This design was run with a modified .lib file in place of the original IHP SG13G2 PDK's. Gate delays, capacitances and power were changed (see the excerpt below), so these are not the results of the original IHP SG13G2. The PDK's .lef, .gds and wire RC files are unchanged.

[config.mk]
export PLATFORM = ihp-sg13g2
export DESIGN_NAME = pipe_stage_reg
export DESIGN_NICKNAME = d
export VERILOG_FILES = /design/src/rtl/pipe_stage_reg.sv
export SDC_FILE = /design/constraint.sdc
export NUM_CORES = 1
export LEC_CHECK = 0
export ABC_AREA = 1
export BUFFER_PORTS_ARGS = -buffer_cell sg13g2_buf_2
export CAP_MARGIN = 0
export CORE_MARGIN = 20
export CORE_UTILIZATION = 49
export CTS_BUF_LIST = sg13g2_buf_16
export DETAILED_ROUTE_END_ITERATION = 8
export LIB_FILES = /design/modified/sg13g2_stdcell_typ_1p20V_25C.lib
export PLACE_DENSITY_LB_ADDON = 0.05
export SYNTH_ARGS = -nofsm -noshare
export SYNTH_HDL_FRONTEND = slang
export SYNTH_SLANG_ARGS = --single-unit
[constraint.sdc]
create_clock -name clk -period 1.01 [get_ports clk]
set_clock_uncertainty 0.05 [all_clocks]
set_input_delay 0.202 -clock clk [delete_from_list [all_inputs] [get_ports clk]]
set_output_delay 0.202 -clock clk [all_outputs]
set_load 0.01 [all_outputs]
[src/rtl/pipe_stage_reg.sv]
// ---------------------------------------------------------------------------
// pipe_stage_reg
//
// Pipeline stage register placed between two pipeline stages (ID/EX, EX/MEM,
// MEM/WB). It carries a data payload and a control payload across one stage
// with a valid/ready handshake. It also provides:
//   - a synchronous flush that turns the stage into a bubble,
//   - a saturating counter of back-pressured cycles.
//
// A beat is accepted on a rising edge with in_valid && in_ready. It leaves
// (drains) on a rising edge with out_valid && out_ready. Latency is one
// cycle. Throughput is one beat per cycle while out_ready stays high.
//
// Build option:
//   PIPE_SKID_EN  When defined, adds a one-entry skid buffer so that in_ready
//                 is a flop and no longer depends on out_ready. The stage then
//                 holds up to two beats. When undefined, the stage holds one
//                 beat and in_ready = !out_valid || out_ready (combinational).
//
// Parameters:
//   DATA_W  width of the data payload; flush leaves it unchanged
//   CTRL_W  width of the control payload; flush and bubbles force it to zero
//   CNT_W   width of the back-pressure counter
//
// Ports:
//   clk        single clock, rising-edge active
//   rst        asynchronous active-high reset
//   in_valid   upstream beat present
//   in_ready   stage can accept a beat this cycle
//   in_data    upstream data payload
//   in_ctrl    upstream control payload
//   out_valid  stage holds a valid beat
//   out_ready  downstream accepts the beat this cycle
//   out_data   registered data payload
//   out_ctrl   registered control payload, all-zero whenever out_valid=0
//   flush      synchronous kill of all held and incoming beats
//   stall_cnt  saturating count of edges with out_valid && !out_ready
// ---------------------------------------------------------------------------
module pipe_stage_reg #(
    parameter int DATA_W = 48,
    parameter int CTRL_W = 8,
    parameter int CNT_W  = 16
) (
    input  logic              clk,
    input  logic              rst,
    input  logic              in_valid,
    output logic              in_ready,
    input  logic [DATA_W-1:0] in_data,
    input  logic [CTRL_W-1:0] in_ctrl,
    output logic              out_valid,
    input  logic              out_ready,
    output logic [DATA_W-1:0] out_data,
    output logic [CTRL_W-1:0] out_ctrl,
    input  logic              flush,
    output logic [CNT_W-1:0]  stall_cnt
);

    typedef struct packed {
        logic [DATA_W-1:0] data;
        logic [CTRL_W-1:0] ctrl;
    } beat_t;

    localparam logic [CNT_W-1:0] CNT_ONE = CNT_W'(1);
    localparam logic [CNT_W-1:0] CNT_MAX = '1;

    // Main register: the beat presented on out_*.
    logic  mv;
    logic  mv_nxt;
    beat_t main;
    beat_t main_nxt;

    beat_t in_beat;
    logic  accept;
    logic  drain;

    assign in_beat = '{data: in_data, ctrl: in_ctrl};
    assign accept  = in_valid && in_ready;
    assign drain   = mv && out_ready;

`ifdef PIPE_SKID_EN
    // -----------------------------------------------------------------------
    // Skid variant: a second entry catches the beat accepted while the main
    // register is full and stalled. in_ready is registered, so it can only
    // drop one cycle after the skid entry fills. That is why the skid entry
    // must exist at all.
    // -----------------------------------------------------------------------
    logic  sv;
    logic  sv_nxt;
    logic  skid_load;
    logic  rdy_q;
    beat_t skid;

    assign in_ready = rdy_q;

    // NOTE: every output of this block is given a default first, so no path
    // leaves a variable unassigned and no latch is inferred.
    always_comb begin
        mv_nxt    = mv;
        main_nxt  = main;
        sv_nxt    = sv;
        skid_load = 1'b0;

        if (flush) begin
            // Bubble: drop everything held and anything accepted this edge.
            // Data is left as-is; only control must read as zero.
            mv_nxt        = 1'b0;
            main_nxt.ctrl = '0;
            sv_nxt        = 1'b0;
        end else if (sv) begin
            // Two beats held (sv implies mv). Only a drain moves anything.
            // The skid beat is older than any incoming beat, so it goes to
            // the main register first.
            if (drain) begin
                main_nxt  = skid;
                sv_nxt    = accept;
                skid_load = accept;
            end
        end else if (accept) begin
            if (!mv || drain) begin
                mv_nxt   = 1'b1;
                main_nxt = in_beat;
            end else begin
                // Main register full and stalled: park the beat in the skid.
                sv_nxt    = 1'b1;
                skid_load = 1'b1;
            end
        end else if (drain) begin
            mv_nxt        = 1'b0;
            main_nxt.ctrl = '0;
        end
    end

    // in_ready mirrors "skid empty" for the coming cycle.
    always_ff @(posedge clk or posedge rst) begin
        if (rst) begin
            sv    <= 1'b0;
            rdy_q <= 1'b1;
        end else begin
            sv    <= sv_nxt;
            rdy_q <= !sv_nxt;
        end
    end

    // NOTE: the skid payload has no reset. It is only read while sv=1, and sv
    // is reset, so leaving reset off this storage loses nothing.
    always_ff @(posedge clk) begin
        if (skid_load) begin
            skid <= in_beat;
        end
    end

`else
    // -----------------------------------------------------------------------
    // Plain variant: one entry. A new beat may enter whenever the held one is
    // leaving in the same cycle. This makes in_ready combinational from
    // out_ready.
    // -----------------------------------------------------------------------
    assign in_ready = !mv || out_ready;

    always_comb begin
        mv_nxt   = mv;
        main_nxt = main;

        if (flush) begin
            mv_nxt        = 1'b0;
            main_nxt.ctrl = '0;
        end else if (accept) begin
            // accept already implies the register is empty or draining.
            mv_nxt   = 1'b1;
            main_nxt = in_beat;
        end else if (drain) begin
            mv_nxt        = 1'b0;
            main_nxt.ctrl = '0;
        end
    end
`endif

    // -----------------------------------------------------------------------
    // Main register. ctrl is kept at zero whenever mv=0, so out_ctrl needs no
    // gating.
    // -----------------------------------------------------------------------
    // NOTE: state is written with non-blocking assignments so that every
    // flop samples the pre-edge values, whatever the order of evaluation.
    always_ff @(posedge clk or posedge rst) begin
        if (rst) begin
            mv   <= 1'b0;
            main <= '0;
        end else begin
            mv   <= mv_nxt;
            main <= main_nxt;
        end
    end

    assign out_valid = mv;
    assign out_data  = main.data;
    assign out_ctrl  = main.ctrl;

    // -----------------------------------------------------------------------
    // Back-pressure counter. It counts every edge on which a held beat was
    // refused, including flush edges. It sticks at all-ones and is cleared
    // only by rst.
    // -----------------------------------------------------------------------
    always_ff @(posedge clk or posedge rst) begin
        if (rst) begin
            stall_cnt <= '0;
        end else if (mv && !out_ready && (stall_cnt != CNT_MAX)) begin
            stall_cnt <= stall_cnt + CNT_ONE;
        end
    end

endmodule

[ihp-sg13g2_excerpts/config.mk]
# From ihp-sg13g2/config.mk (excerpt)
# The design's config.mk overrides what is set with ?=.
export DONT_USE_CELLS += \
sg13g2_lgcp_1 \
sg13g2_sighold \
sg13g2_slgcp_1 \
sg13g2_dfrbp_2
export IO_PLACER_V ?= Metal2
export IO_PLACER_H ?= Metal3
export MIN_ROUTING_LAYER    ?= Metal2
export MAX_ROUTING_LAYER    ?= Metal5
[ihp-sg13g2_excerpts/tech.lef]
# From ihp-sg13g2/lef/sg13g2_tech.lef (excerpt)
LAYER Metal2
  TYPE ROUTING ;
  DIRECTION VERTICAL ;
  PITCH 0.48 ;
  WIDTH 0.20 ;
END Metal2
LAYER Metal3
  TYPE ROUTING ;
  DIRECTION HORIZONTAL ;
  PITCH 0.42 ;
  WIDTH 0.20 ;
END Metal3
LAYER Metal4
  TYPE ROUTING ;
  DIRECTION VERTICAL ;
  PITCH 0.48 ;
  WIDTH 0.20 ;
END Metal4
LAYER Metal5
  TYPE ROUTING ;
  DIRECTION HORIZONTAL ;
  PITCH 0.42 ;
  WIDTH 0.20 ;
END Metal5
# From ihp-sg13g2/lef/sg13g2_stdcell.lef (excerpt)
SITE CoreSite
  CLASS CORE ;
  SIZE 0.48 BY 3.78 ;
END CoreSite
[ihp-sg13g2_excerpts/setRC.tcl]
# From ihp-sg13g2/setRC.tcl (excerpt)
# kohm/um and pF/um, for estimates until the routed wires are extracted.
set_layer_rc -layer Metal2 -resistance 2.53519E-03 -capacitance 1.69121E-04
set_layer_rc -layer Metal3 -resistance 1.54329E-03 -capacitance 1.82832E-04
set_layer_rc -layer Metal4 -resistance 6.31424E-04 -capacitance 1.66454E-04
set_layer_rc -layer Metal5 -resistance 6.84051E-04 -capacitance 8.57431E-05
set_wire_rc -signal -resistance 2.07259E-03 -capacitance 1.73072E-04
set_wire_rc -clock -resistance 2.48603E-03 -capacitance 1.44812E-04
[ihp-sg13g2_excerpts/modified/cells.lib]
/* Modified .lib (not the original IHP SG13G2 values) */
/* Excerpt of the modified library that the flow read. Cells: for some kinds of gate, the type with
   the most instances after synthesis. It also covers part of the worst setup path after synthesis.
   Some of that path's arcs have their delay table, with only the index points near the path's slews
   and loads. The other tables are samples, cut to their first index points. Other cells, attributes
   and tables are omitted. */
/* /design/modified/sg13g2_stdcell_typ_1p20V_25C.lib (modified) */
library (sg13g2_stdcell_typ_1p20V_25C) {
  delay_model : table_lookup;
  capacitive_load_unit (1,pf);
  leakage_power_unit : "1pW";
  time_unit : "1ns";
  voltage_unit : "1V";
  input_threshold_pct_fall : 50;
  input_threshold_pct_rise : 50;
  nom_voltage : 1.2;
  output_threshold_pct_fall : 50;
  output_threshold_pct_rise : 50;
  slew_lower_threshold_pct_fall : 20;
  slew_lower_threshold_pct_rise : 20;
  slew_upper_threshold_pct_fall : 80;
  slew_upper_threshold_pct_rise : 80;
  power_lut_template (POWER_7x7ds1) {
    variable_1 : input_transition_time;
    variable_2 : total_output_net_capacitance;
  }
  lu_table_template (TIMING_DELAY_7x7ds1) {
    variable_1 : input_net_transition;
    variable_2 : total_output_net_capacitance;
  }
  power_lut_template (passive_POWER_7x1ds1) {
    variable_1 : input_transition_time;
  }
  cell (sg13g2_a22oi_1) {
    area : 10.8486;
    cell_leakage_power : 223.573;
    pin (Y) {
      direction : "output";
      function : "!((A1*A2)+(B1*B2))";
      timing () {
        related_pin : "A1";
        timing_sense : negative_unate;
        timing_type : combinational;
        cell_rise (TIMING_DELAY_7x7ds1) {
          index_1 ("0.0186, 0.0966, 0.174");
          index_2 ("0.001, 0.0234");
          values ( \
            "0.0497493, 0.170706", \
            "0.0754658, 0.201348", \
            "0.0907585, 0.226853" \
          );
        }
      }
    }
    pin (A1) {
      direction : "input";
      capacitance : 0.0026691;
      rise_capacitance : 0.00264929;
      fall_capacitance : 0.00268892;
    }
    pin (A2) {
      direction : "input";
      capacitance : 0.00266229;
      rise_capacitance : 0.00270647;
      fall_capacitance : 0.00261812;
    }
    pin (B1) {
      direction : "input";
      capacitance : 0.00261257;
      rise_capacitance : 0.00273054;
      fall_capacitance : 0.0024946;
    }
    pin (B2) {
      direction : "input";
      capacitance : 0.00259324;
      rise_capacitance : 0.00264776;
      fall_capacitance : 0.00253872;
    }
  }
  cell (sg13g2_buf_1) {
    area : 7.2576;
    cell_leakage_power : 191.952;
    pin (X) {
      direction : "output";
      function : "A";
    }
    pin (A) {
      direction : "input";
      capacitance : 0.00217285;
      rise_capacitance : 0.00220102;
      fall_capacitance : 0.00214469;
    }
  }
  cell (sg13g2_buf_4) {
    area : 14.5152;
    pin (X) {
      direction : "output";
      function : "A";
      timing () {
        related_pin : "A";
        timing_sense : positive_unate;
        timing_type : combinational;
        cell_fall (TIMING_DELAY_7x7ds1) {
          index_1 ("0.0186, 0.0966");
          index_2 ("0.001, 0.0936");
          values ( \
            "0.0343445, 0.0696553", \
            "0.0549148, 0.0907803" \
          );
        }
      }
    }
    pin (A) {
      direction : "input";
      capacitance : 0.00355406;
      rise_capacitance : 0.00370483;
      fall_capacitance : 0.00340331;
    }
  }
  cell (sg13g2_dfrbpq_1) {
    area : 48.9888;
    cell_leakage_power : 1153.77;
    pin (Q) {
      direction : "output";
      function : "IQ";
      timing () {
        related_pin : "CLK";
        timing_sense : non_unate;
        timing_type : rising_edge;
        cell_rise (TIMING_DELAY_7x7ds1) {
          index_1 ("0.0186, 0.0966");
          index_2 ("0.001, 0.0234, 0.039");
          values ( \
            "0.0750298, 0.106347, 0.127139", \
            "0.0930638, 0.124657, 0.145504" \
          );
        }
      }
    }
    pin (CLK) {
      direction : "input";
      capacitance : 0.0026035;
      rise_capacitance : 0.00279119;
      fall_capacitance : 0.00238453;
      internal_power () {
        rise_power (passive_POWER_7x1ds1) {
          index_1 ("0.0186, 0.0966, 0.174");
          values ( \
            "0.0104945, 0.0101275, 0.0101526" \
          );
        }
      }
    }
    pin (D) {
      direction : "input";
      capacitance : 0.00133444;
      rise_capacitance : 0.00132496;
      fall_capacitance : 0.00134394;
    }
    pin (RESET_B) {
      direction : "input";
      capacitance : 0.00478146;
      rise_capacitance : 0.00479079;
      fall_capacitance : 0.00477368;
    }
    ff (IQ,IQN) {
      clear : "RESET_B'";
      clocked_on : "CLK";
      next_state : "D";
    }
  }
  cell (sg13g2_inv_1) {
    area : 5.4432;
    cell_leakage_power : 68.0435;
    pin (Y) {
      direction : "output";
      function : "!(A)";
      timing () {
        related_pin : "A";
        timing_sense : negative_unate;
        timing_type : combinational;
        cell_rise (TIMING_DELAY_7x7ds1) {
          index_1 ("0.0186, 0.0966");
          index_2 ("0.001, 0.0234, 0.039");
          values ( \
            "0.0108993, 0.0449954, 0.0679126", \
            "0.0211117, 0.0675109, 0.0913413" \
          );
        }
      }
    }
    pin (A) {
      direction : "input";
      capacitance : 0.00223661;
      rise_capacitance : 0.00227698;
      fall_capacitance : 0.00219625;
    }
  }
  cell (sg13g2_mux2_1) {
    area : 18.144;
    cell_leakage_power : 532.092;
    pin (X) {
      direction : "output";
      function : "(!S*A0)+(S*A1)";
      timing () {
        related_pin : "A0";
        timing_sense : positive_unate;
        timing_type : combinational;
        cell_rise (TIMING_DELAY_7x7ds1) {
          index_1 ("0.0186, 0.0966");
          index_2 ("0.001, 0.0234");
          values ( \
            "0.0451022, 0.0854183", \
            "0.0653764, 0.105882" \
          );
        }
      }
      internal_power () {
        related_pin : "S";
        rise_power (POWER_7x7ds1) {
          index_1 ("0.0186, 0.0966");
          index_2 ("0.001, 0.0234, 0.039");
          values ( \
            "0.0142505, 0.0148481, 0.0148912", \
            "0.0141071, 0.0146744, 0.0147661" \
          );
        }
      }
    }
    pin (A0) {
      direction : "input";
      capacitance : 0.0025303;
      rise_capacitance : 0.00256894;
      fall_capacitance : 0.00249165;
    }
    pin (A1) {
      direction : "input";
      capacitance : 0.002625;
      rise_capacitance : 0.00266348;
      fall_capacitance : 0.00258651;
    }
    pin (S) {
      direction : "input";
      capacitance : 0.00459578;
      rise_capacitance : 0.0046379;
      fall_capacitance : 0.00455367;
    }
  }
  cell (sg13g2_nand2_1) {
    area : 7.2576;
    cell_leakage_power : 121.056;
    pin (Y) {
      direction : "output";
      function : "!(A*B)";
    }
    pin (A) {
      direction : "input";
      capacitance : 0.00308795;
      rise_capacitance : 0.00313257;
      fall_capacitance : 0.00304332;
    }
    pin (B) {
      direction : "input";
      capacitance : 0.00318659;
      rise_capacitance : 0.00331275;
      fall_capacitance : 0.00306041;
    }
  }
  cell (sg13g2_nand3_1) {
    area : 9.072;
    pin (Y) {
      direction : "output";
      function : "!(A*B*C)";
      timing () {
        related_pin : "A";
        timing_sense : negative_unate;
        timing_type : combinational;
        cell_fall (TIMING_DELAY_7x7ds1) {
          index_1 ("0.0186, 0.0966");
          index_2 ("0.001, 0.0234");
          values ( \
            "0.0307507, 0.12617", \
            "0.0485944, 0.151957" \
          );
        }
      }
    }
    pin (A) {
      direction : "input";
      capacitance : 0.00308135;
      rise_capacitance : 0.00311984;
      fall_capacitance : 0.00304287;
    }
    pin (B) {
      direction : "input";
      capacitance : 0.00322015;
      rise_capacitance : 0.00333295;
      fall_capacitance : 0.00310735;
    }
    pin (C) {
      direction : "input";
      capacitance : 0.00318771;
      rise_capacitance : 0.00331727;
      fall_capacitance : 0.00305816;
    }
  }
  cell (sg13g2_nor2_1) {
    area : 7.2576;
    cell_leakage_power : 143.458;
    pin (Y) {
      direction : "output";
      function : "!(A+B)";
      timing () {
        related_pin : "B";
        timing_sense : negative_unate;
        timing_type : combinational;
        cell_rise (TIMING_DELAY_7x7ds1) {
          index_1 ("0.0186, 0.0966, 0.174");
          index_2 ("0.001, 0.0234, 0.039");
          values ( \
            "0.0180763, 0.0856208, 0.131568", \
            "0.0297423, 0.103626, 0.149624", \
            "0.0360438, 0.120589, 0.167244" \
          );
        }
        cell_fall (TIMING_DELAY_7x7ds1) {
          index_1 ("0.0186, 0.0966, 0.174, 0.3294");
          index_2 ("0.001, 0.0234, 0.039");
          values ( \
            "0.0111887, 0.0376077, 0.0551876", \
            "0.0220302, 0.0610883, 0.0801674", \
            "0.0278172, 0.0786201, 0.101076", \
            "0.0351233, 0.104835, 0.133776" \
          );
        }
      }
      internal_power () {
        related_pin : "B";
        rise_power (POWER_7x7ds1) {
          index_1 ("0.0186, 0.0966, 0.174");
          index_2 ("0.001, 0.0234");
          values ( \
            "0.00266232, 0.00316028", \
            "0.00256289, 0.00285839", \
            "0.00274655, 0.00283202" \
          );
        }
      }
    }
    pin (A) {
      direction : "input";
      capacitance : 0.00294946;
      rise_capacitance : 0.00292181;
      fall_capacitance : 0.0029771;
    }
    pin (B) {
      direction : "input";
      capacitance : 0.00283149;
      rise_capacitance : 0.00290299;
      fall_capacitance : 0.00275998;
    }
  }
  cell (sg13g2_nor4_2) {
    area : 21.7728;
    pin (Y) {
      direction : "output";
      function : "!(A+B+C+D)";
      timing () {
        related_pin : "D";
        timing_sense : negative_unate;
        timing_type : combinational;
        cell_rise (TIMING_DELAY_7x7ds1) {
          index_1 ("0.0186, 0.0966");
          index_2 ("0.001, 0.0468, 0.078");
          values ( \
            "0.0317556, 0.173356, 0.267559", \
            "0.044134, 0.186421, 0.280988" \
          );
        }
      }
    }
    pin (A) {
      direction : "input";
      capacitance : 0.00558611;
      rise_capacitance : 0.00552158;
      fall_capacitance : 0.00565064;
    }
    pin (B) {
      direction : "input";
      capacitance : 0.00554565;
      rise_capacitance : 0.00552882;
      fall_capacitance : 0.00556246;
    }
    pin (C) {
      direction : "input";
      capacitance : 0.0055019;
      rise_capacitance : 0.00552915;
      fall_capacitance : 0.00547465;
    }
    pin (D) {
      direction : "input";
      capacitance : 0.00536795;
      rise_capacitance : 0.00554712;
      fall_capacitance : 0.00518878;
    }
  }
  cell (sg13g2_xnor2_1) {
    area : 14.5152;
    cell_leakage_power : 288.255;
    pin (Y) {
      direction : "output";
      function : "!(A^B)";
      timing () {
        related_pin : "A";
        timing_sense : non_unate;
        timing_type : combinational;
        cell_rise (TIMING_DELAY_7x7ds1) {
          index_1 ("0.0186, 0.0966");
          index_2 ("0.001, 0.0234, 0.039");
          values ( \
            "0.0402531, 0.137947, 0.204497", \
            "0.060634, 0.161751, 0.22857" \
          );
        }
      }
    }
    pin (A) {
      direction : "input";
      capacitance : 0.00427256;
      rise_capacitance : 0.00429778;
      fall_capacitance : 0.00424734;
    }
    pin (B) {
      direction : "input";
      capacitance : 0.00386712;
      rise_capacitance : 0.0038833;
      fall_capacitance : 0.00385093;
    }
  }
}
The following results are with the modified .lib, not the original.
; After elaboration in Yosys (flattened, before gate mapping)
; Cells that the tools add are included.
[word_totals]
reg_bits = 73
wordCells = 22
[classes]
add_sub_neg = 1
n_eq_ne = 1
n_mux = 6
bitwise = 1
n_reduce_logical = 9
[op_table]
columns = cell, n
row1 = 8-bit 2-to-1 mux, 3
row2 = 16-bit by 1-bit adder with 16-bit output (second input constant), 1
row3 = 16-bit != test (second input constant), 1
row4 = 1-bit logical AND, 4
row5 = 1-bit 2-to-1 mux, 3
row6 = 3-bit nonzero test, 1
row7 = 1-bit zero test, 2
row8 = 2-bit AND reduction, 1
row9 = 1-bit logical OR, 1
row10 = 1-bit inverter, 1

; Logic depth before layout (Yosys ltp)
[logic_depth]
word_depth = 5
depth_mapped = 10
ltp_nobuf = 10

; Worst setup path before layout
; OpenSTA, ideal clock, no wires.
[synth_timing]
kind = reg-to-reg
from = register stall_cnt[0]
to = register stall_cnt[0]
setup_ps = 55
arrival_time_ps = 708
slack_ps = 197
path_stages_with_launch = 11
cell_sequence = dfrbpq_1 nand2_2 nor4_2 nand3_1 nor4_2 nand3_1 nor4_2 nor2_1 buf_4 nor2_1 nor2_1
[synth_via]
elab_chain_len = 2
elab_cells_between_ends = 3
[synth_lines]
columns = element, line_no
row1 = "start, declared", 55  ; output logic [CNT_W-1:0] stall_cnt
row2 = "start signal, assigned", 207  ; stall_cnt <= stall_cnt + CNT_ONE;
row3 = branches (longest 2 deep; another with 16-bit by 1-bit adder with 16-bit output), --
; Several ways; the timed one is not identified.
; A chain may end at the register's enable or synchronous reset.

; Worst setup path in the final report
[layout_timing]
from = register stall_cnt[0]
to = register stall_cnt[3]
; The elaborated chain is that of the path after synthesis.

; Use of the excerpt's cells after synthesis
[synth_cells_by_type]
columns = lib_cell, n, total_area_um2
row1 = dfrbpq_1, 73, 3576.2
row2 = nor2_1, 56, 406.4
row3 = mux2_1, 48, 870.9
row4 = inv_1, 30, 163.3
row5 = a22oi_1, 8, 86.8
row6 = buf_1, 8, 58.1
row7 = nand2_1, 4, 29.0
row8 = nor4_2, 3, 65.3
row9 = nand3_1, 2, 18.1
row10 = buf_4, 1, 14.5
row11 = xnor2_1, 1, 14.5
row12 = other types (7), 28, 263.1
row13 = total, 262, 5566.3

; Slew, load and delay along the worst setup path after synthesis
; OpenSTA, ideal clock, no wires.
[synth_path_start]
kind = reg-to-reg
launch_clock_arrival_ns = 0.0000
[synth_path_arcs]
columns = lib_cell, arc, edge_in_out, input_transition_ns, fanout, output_load_pF, arc_delay_ns
row1 = dfrbpq_1, CLK -> Q, rise -> rise, 0.0000, 5, 0.0255, 0.1048
row2 = nand2_2, B -> Y, rise -> fall, 0.0536, 4, 0.0140, 0.0519
row3 = nor4_2, D -> Y, fall -> rise, 0.0406, 4, 0.0121, 0.0695
row4 = nand3_1, A -> Y, rise -> fall, 0.0830, 4, 0.0129, 0.0996
row5 = nor4_2, D -> Y, fall -> rise, 0.0942, 4, 0.0121, 0.0782
row6 = nand3_1, A -> Y, rise -> fall, 0.0854, 3, 0.0101, 0.0876
row7 = nor4_2, D -> Y, fall -> rise, 0.0800, 6, 0.0170, 0.0913
row8 = nor2_1, B -> Y, rise -> fall, 0.1049, 4, 0.0117, 0.0419
row9 = buf_4, A -> X, fall -> fall, 0.0298, 10, 0.0276, 0.0475
row10 = nor2_1, B -> Y, fall -> rise, 0.0198, 1, 0.0029, 0.0240
row11 = nor2_1, B -> Y, rise -> fall, 0.0228, 1, 0.0013, 0.0122
[synth_path_end]
arrival_time_ns = 0.7084
t_required_ns = 0.9052
slack_ns = 0.1967

The following results are with the modified .lib, not the original.
==> summary.md <==
| Metric | Value |
|---|---|
| Later-pin clock latency in the skew report | `0.11 ns` |
| Initial DRC Count | `125` |
| Crit Reg-Reg Endpoint | `stall_cnt[3]` |
| Status | `finished, violations left` |
| Vias in the first global route | `2560` |
| Routed WL | `12000 um` |
| CP max stage cell | `nand3_1` |
| Clock sink count | `73` |
| Initial Utilization | `0.514` |
| FF+latch count, synth | `73` |
| Post-synth cell types | `18` |
| CTS tree | `built` |
| Synth Instances | `262` |
| R2r worst-path depth | `10` |
| Core Area | `0.0108 mm2` |
| Worst slack on hold paths | `0.0968 ns` |
| Post-route cell area | `0.00777 mm2` |
| DR WL Metal4 | `182 um` |
| Sw Share | `0.200` |
| Drt first pass iters | `4` |
| Hold WC Path Type | `flip-flop to flip-flop` |
| Worst reg2reg setup slack | `0.05 ns` |
| TritonCTS Buffers | `17` |
| Cell mode on critical path | `nor4_2` |
| Chip height | `147 um` |
| Share of cells above drive strength 1 | `0.360` |
| CP Cell Sequence | `nand2_2 -> nor4_2 -> nand3_1 -> nor4_2 -> nand3_1 -> nor4_2 -> nor2_2 -> buf_2 -> nor2_1 -> nor2_1` |
| Arrival @ worst endpoint | `0.96 ns` |
| Tot GR Track Use | `0.0770` |
| Vias | `2366` |
| Tcrit/Tclk final | `0.952` |
| Leakage | `545 nW` |
| Peak supply drop | `14.7 mV` |
| Pwr Density | `1240 mW/mm2` |
| Max-fanout violation count | `1` |
| Metal3 Wirelength | `5160 um` |
| Routed Antenna Nets | `0` |
| First-pass GRT wire length | `17900 um` |
| NetSw | `1.92 mW` |
| Reg2reg start | `stall_cnt[0]` |
| Num rows | `27` |
| Setup ws final | `0.0483 ns` |
| Post-layout util | `0.718` |
| Syn_nets | `323` |
| Max_slew headroom | `0.936` |
| Finish-stage setup viols | `0` |
| Area delta synth->final | `39.7%` |
| Gr ovfl total | `0` |
| CP startpoint kind | `flip-flop` |
| Hold_buf cts | `0` |
| Yosys warnings | `1` |
| H-tree Lvls | `4` |
| DRC | `0` |
| Initial antenna violation count | `0` |
| Post-Syn Area | `0.00557 mm2` |
| Final #Nets | `501` |
| Worst-path clk slew | `0.01 ns` |
| Max frequency | `1040 MHz` |
| Avg WL per Cell | `27.1 um` |
| Fillers | `495` |
| Die ar. | `0.0215 mm2` |
| RSZ-0062 raised after global routing | `yes` |
| Routed vias/inst | `5.32` |
| CP Data Required Time | `1.01 ns` |
| # Taps | `0` |
| Critical path fanouts, max | `8` |
| Tmin final | `0.962 ns` |
| Max Cap Viol | `0` |
| Gate power share | `0.174` |
| Seq/Total Area, Yosys | `0.642` |
| Delay of the slowest cell on the worst path | `0.12 ns` |
| Flop pwr share | `0.487` |
| Routability Congestion | `0.588` |
| PortBufs | `134` |
| Largest net degree at the start of global routing | `17` |
| Mean Syn Cell Area | `21.2 um2` |
| Clock root cell | `buf_16` |
| Worst slack at placement | `0.0602 ns` |
| Clock Path Buffers | `2` |
| Fin. max-slew vios | `0` |
| Crit path to | `stall_cnt[3]` |
| Post-DP HPWL | `9650 um` |
| Crit Path Category | `flip-flop to flip-flop` |
| Crit path capture type | `flip-flop` |
| IO Count | `135` |
| Post-placement cell area | `0.00690 mm2` |
| Metal2 Wirelength | `6680 um` |
| Internal | `7.68 mW` |
| Violated checks | `fanout limit` |
| CP Launch Point | `stall_cnt[0]` |
| Clock network power share | `0.339` |
| Final Hold Vio Count | `0` |
| Worst Tran Pin Value | `0.160 ns` |
| Die X | `147 um` |
| Ant. Diodes | `0` |
==> worst min-delay path by stage <==
stage | startpoint | endpoint | slack [ns] | cells past startpoint
6_report | stall_cnt[15] | stall_cnt[15] | 0.1 | 2
5_1_grt | stall_cnt[15] | stall_cnt[15] | 0.10 | 2
4_1_cts | stall_cnt[15] | stall_cnt[15] | 0.1 | 2
3_5_place_dp | stall_cnt[3] | stall_cnt[3] | 0.09 | 2
3_3_place_gp | stall_cnt[15] | stall_cnt[15] | 0.09 | 2
2_1_floorplan | stall_cnt[15] | stall_cnt[15] | 0.1 | 2
==> registers in the layout, indices dropped and copies added, names as in the netlist <==
| register | count |
|---|---|
| stall_cnt | 16 |
| out_valid | 1 |
| out_data | 48 |
| out_ctrl | 8 |
==> layer usage <==
layer | global-route usage | vias to the layer above | part of all wire
Metal2 | 0.196 | 1043 | 0.56
Metal5 | 0 | - | 0.0015
Metal4 | 0.000859 | 2 | 0.015
Metal1 | - | 1291 | -
Metal3 | 0.120 | 30 | 0.43
==> cell usage in the layout, fill, tap and decap left out, drive strengths merged, types with 2 or more instances in the layout <==
| cell | synthesis | routed |
|---|---|---|
| a21oi | 3 | 3 |
| a22oi | 8 | 8 |
| buf | 10 | 186 |
| dfrbpq | 73 | 73 |
| inv | 30 | 37 |
| mux2 | 48 | 48 |
| nand2 | 5 | 5 |
| nand3 | 2 | 2 |
| nor2 | 56 | 56 |
| nor3 | 20 | 20 |
| nor4 | 4 | 4 |
==> repair_timing <==
item	in CTS	in global routing
setup buffers	0	8
endpoints found under the setup margin	0	8
gates resized for setup	0	3
==> cell type report <==
class | instances | area [um2] | area share
Inverter | 30 | 163 | 0.0210
Multi-Input combinational cell | 149 | 1750 | 0.225
Clock buffer | 17 | 771 | 0.0992
Clock inverter | 7 | 38.1 | 0.00490
Timing Repair Buffer | 169 | 1480 | 0.190
Sequential cell | 73 | 3580 | 0.460
==> worst max-delay path, delay by kind of cell (launching register included) <==
| family | cells | cell delay, ns |
|---|---|---|
| simple gates | 9 | 0.70 |
| flops | 1 | 0.10 |
| buf+inv | 1 | 0.06 |
==> Yosys cell counts <==
cell / instances / area [um2]
a21oi_1: 3 / 27.2
a22oi_1: 8 / 86.8
buf_1: 8 / 58.1
buf_2: 1 / 9.07
buf_4: 1 / 14.5
dfrbpq_1: 73 / 3580
inv_1: 30 / 163
mux2_1: 48 / 871
nand2_1: 4 / 29.0
nand2_2: 1 / 10.9
nand3_1: 2 / 18.1
nor2_1: 56 / 406
nor2b_1: 1 / 9.07
nor3_1: 20 / 181
nor4_1: 1 / 10.9
nor4_2: 3 / 65.3
xnor2_1: 1 / 14.5
xor2_1: 1 / 14.5
==> power by group through the flow <==
stage	Sequential, mW	Clock, mW	Combinational [mW]
after detailed placement	4.68	0	1.65
final	4.67	3.26	1.67
after floorplan	4.75	0	0.833
after global placement	4.68	0	1.61
after global routing	4.74	3.40	1.84
after CTS	4.68	3.30	1.66
==> per-stage QoR <==
step,TNS (ns),power [mW],cells
2_1_floorplan,0,5.58,262
3_3_place_gp,0,6.28,413
3_5_place_dp,0,6.34,413
4_1_cts,0,9.64,437
5_1_grt,-0.0299,9.97,445
6_report,0,9.61,445
==> cell families after synthesis <==
logic type             count (synthesis)  synth area share
multiplexers                          48             0.156
AO/OA/AOI/OAI                         11            0.0205
XOR/XNOR                               2           0.00522
buffers and inverters                 40            0.0440
AND/OR/NAND/NOR                       88             0.131
flip-flops                            73             0.642
(Power assumes the default switching activity.)
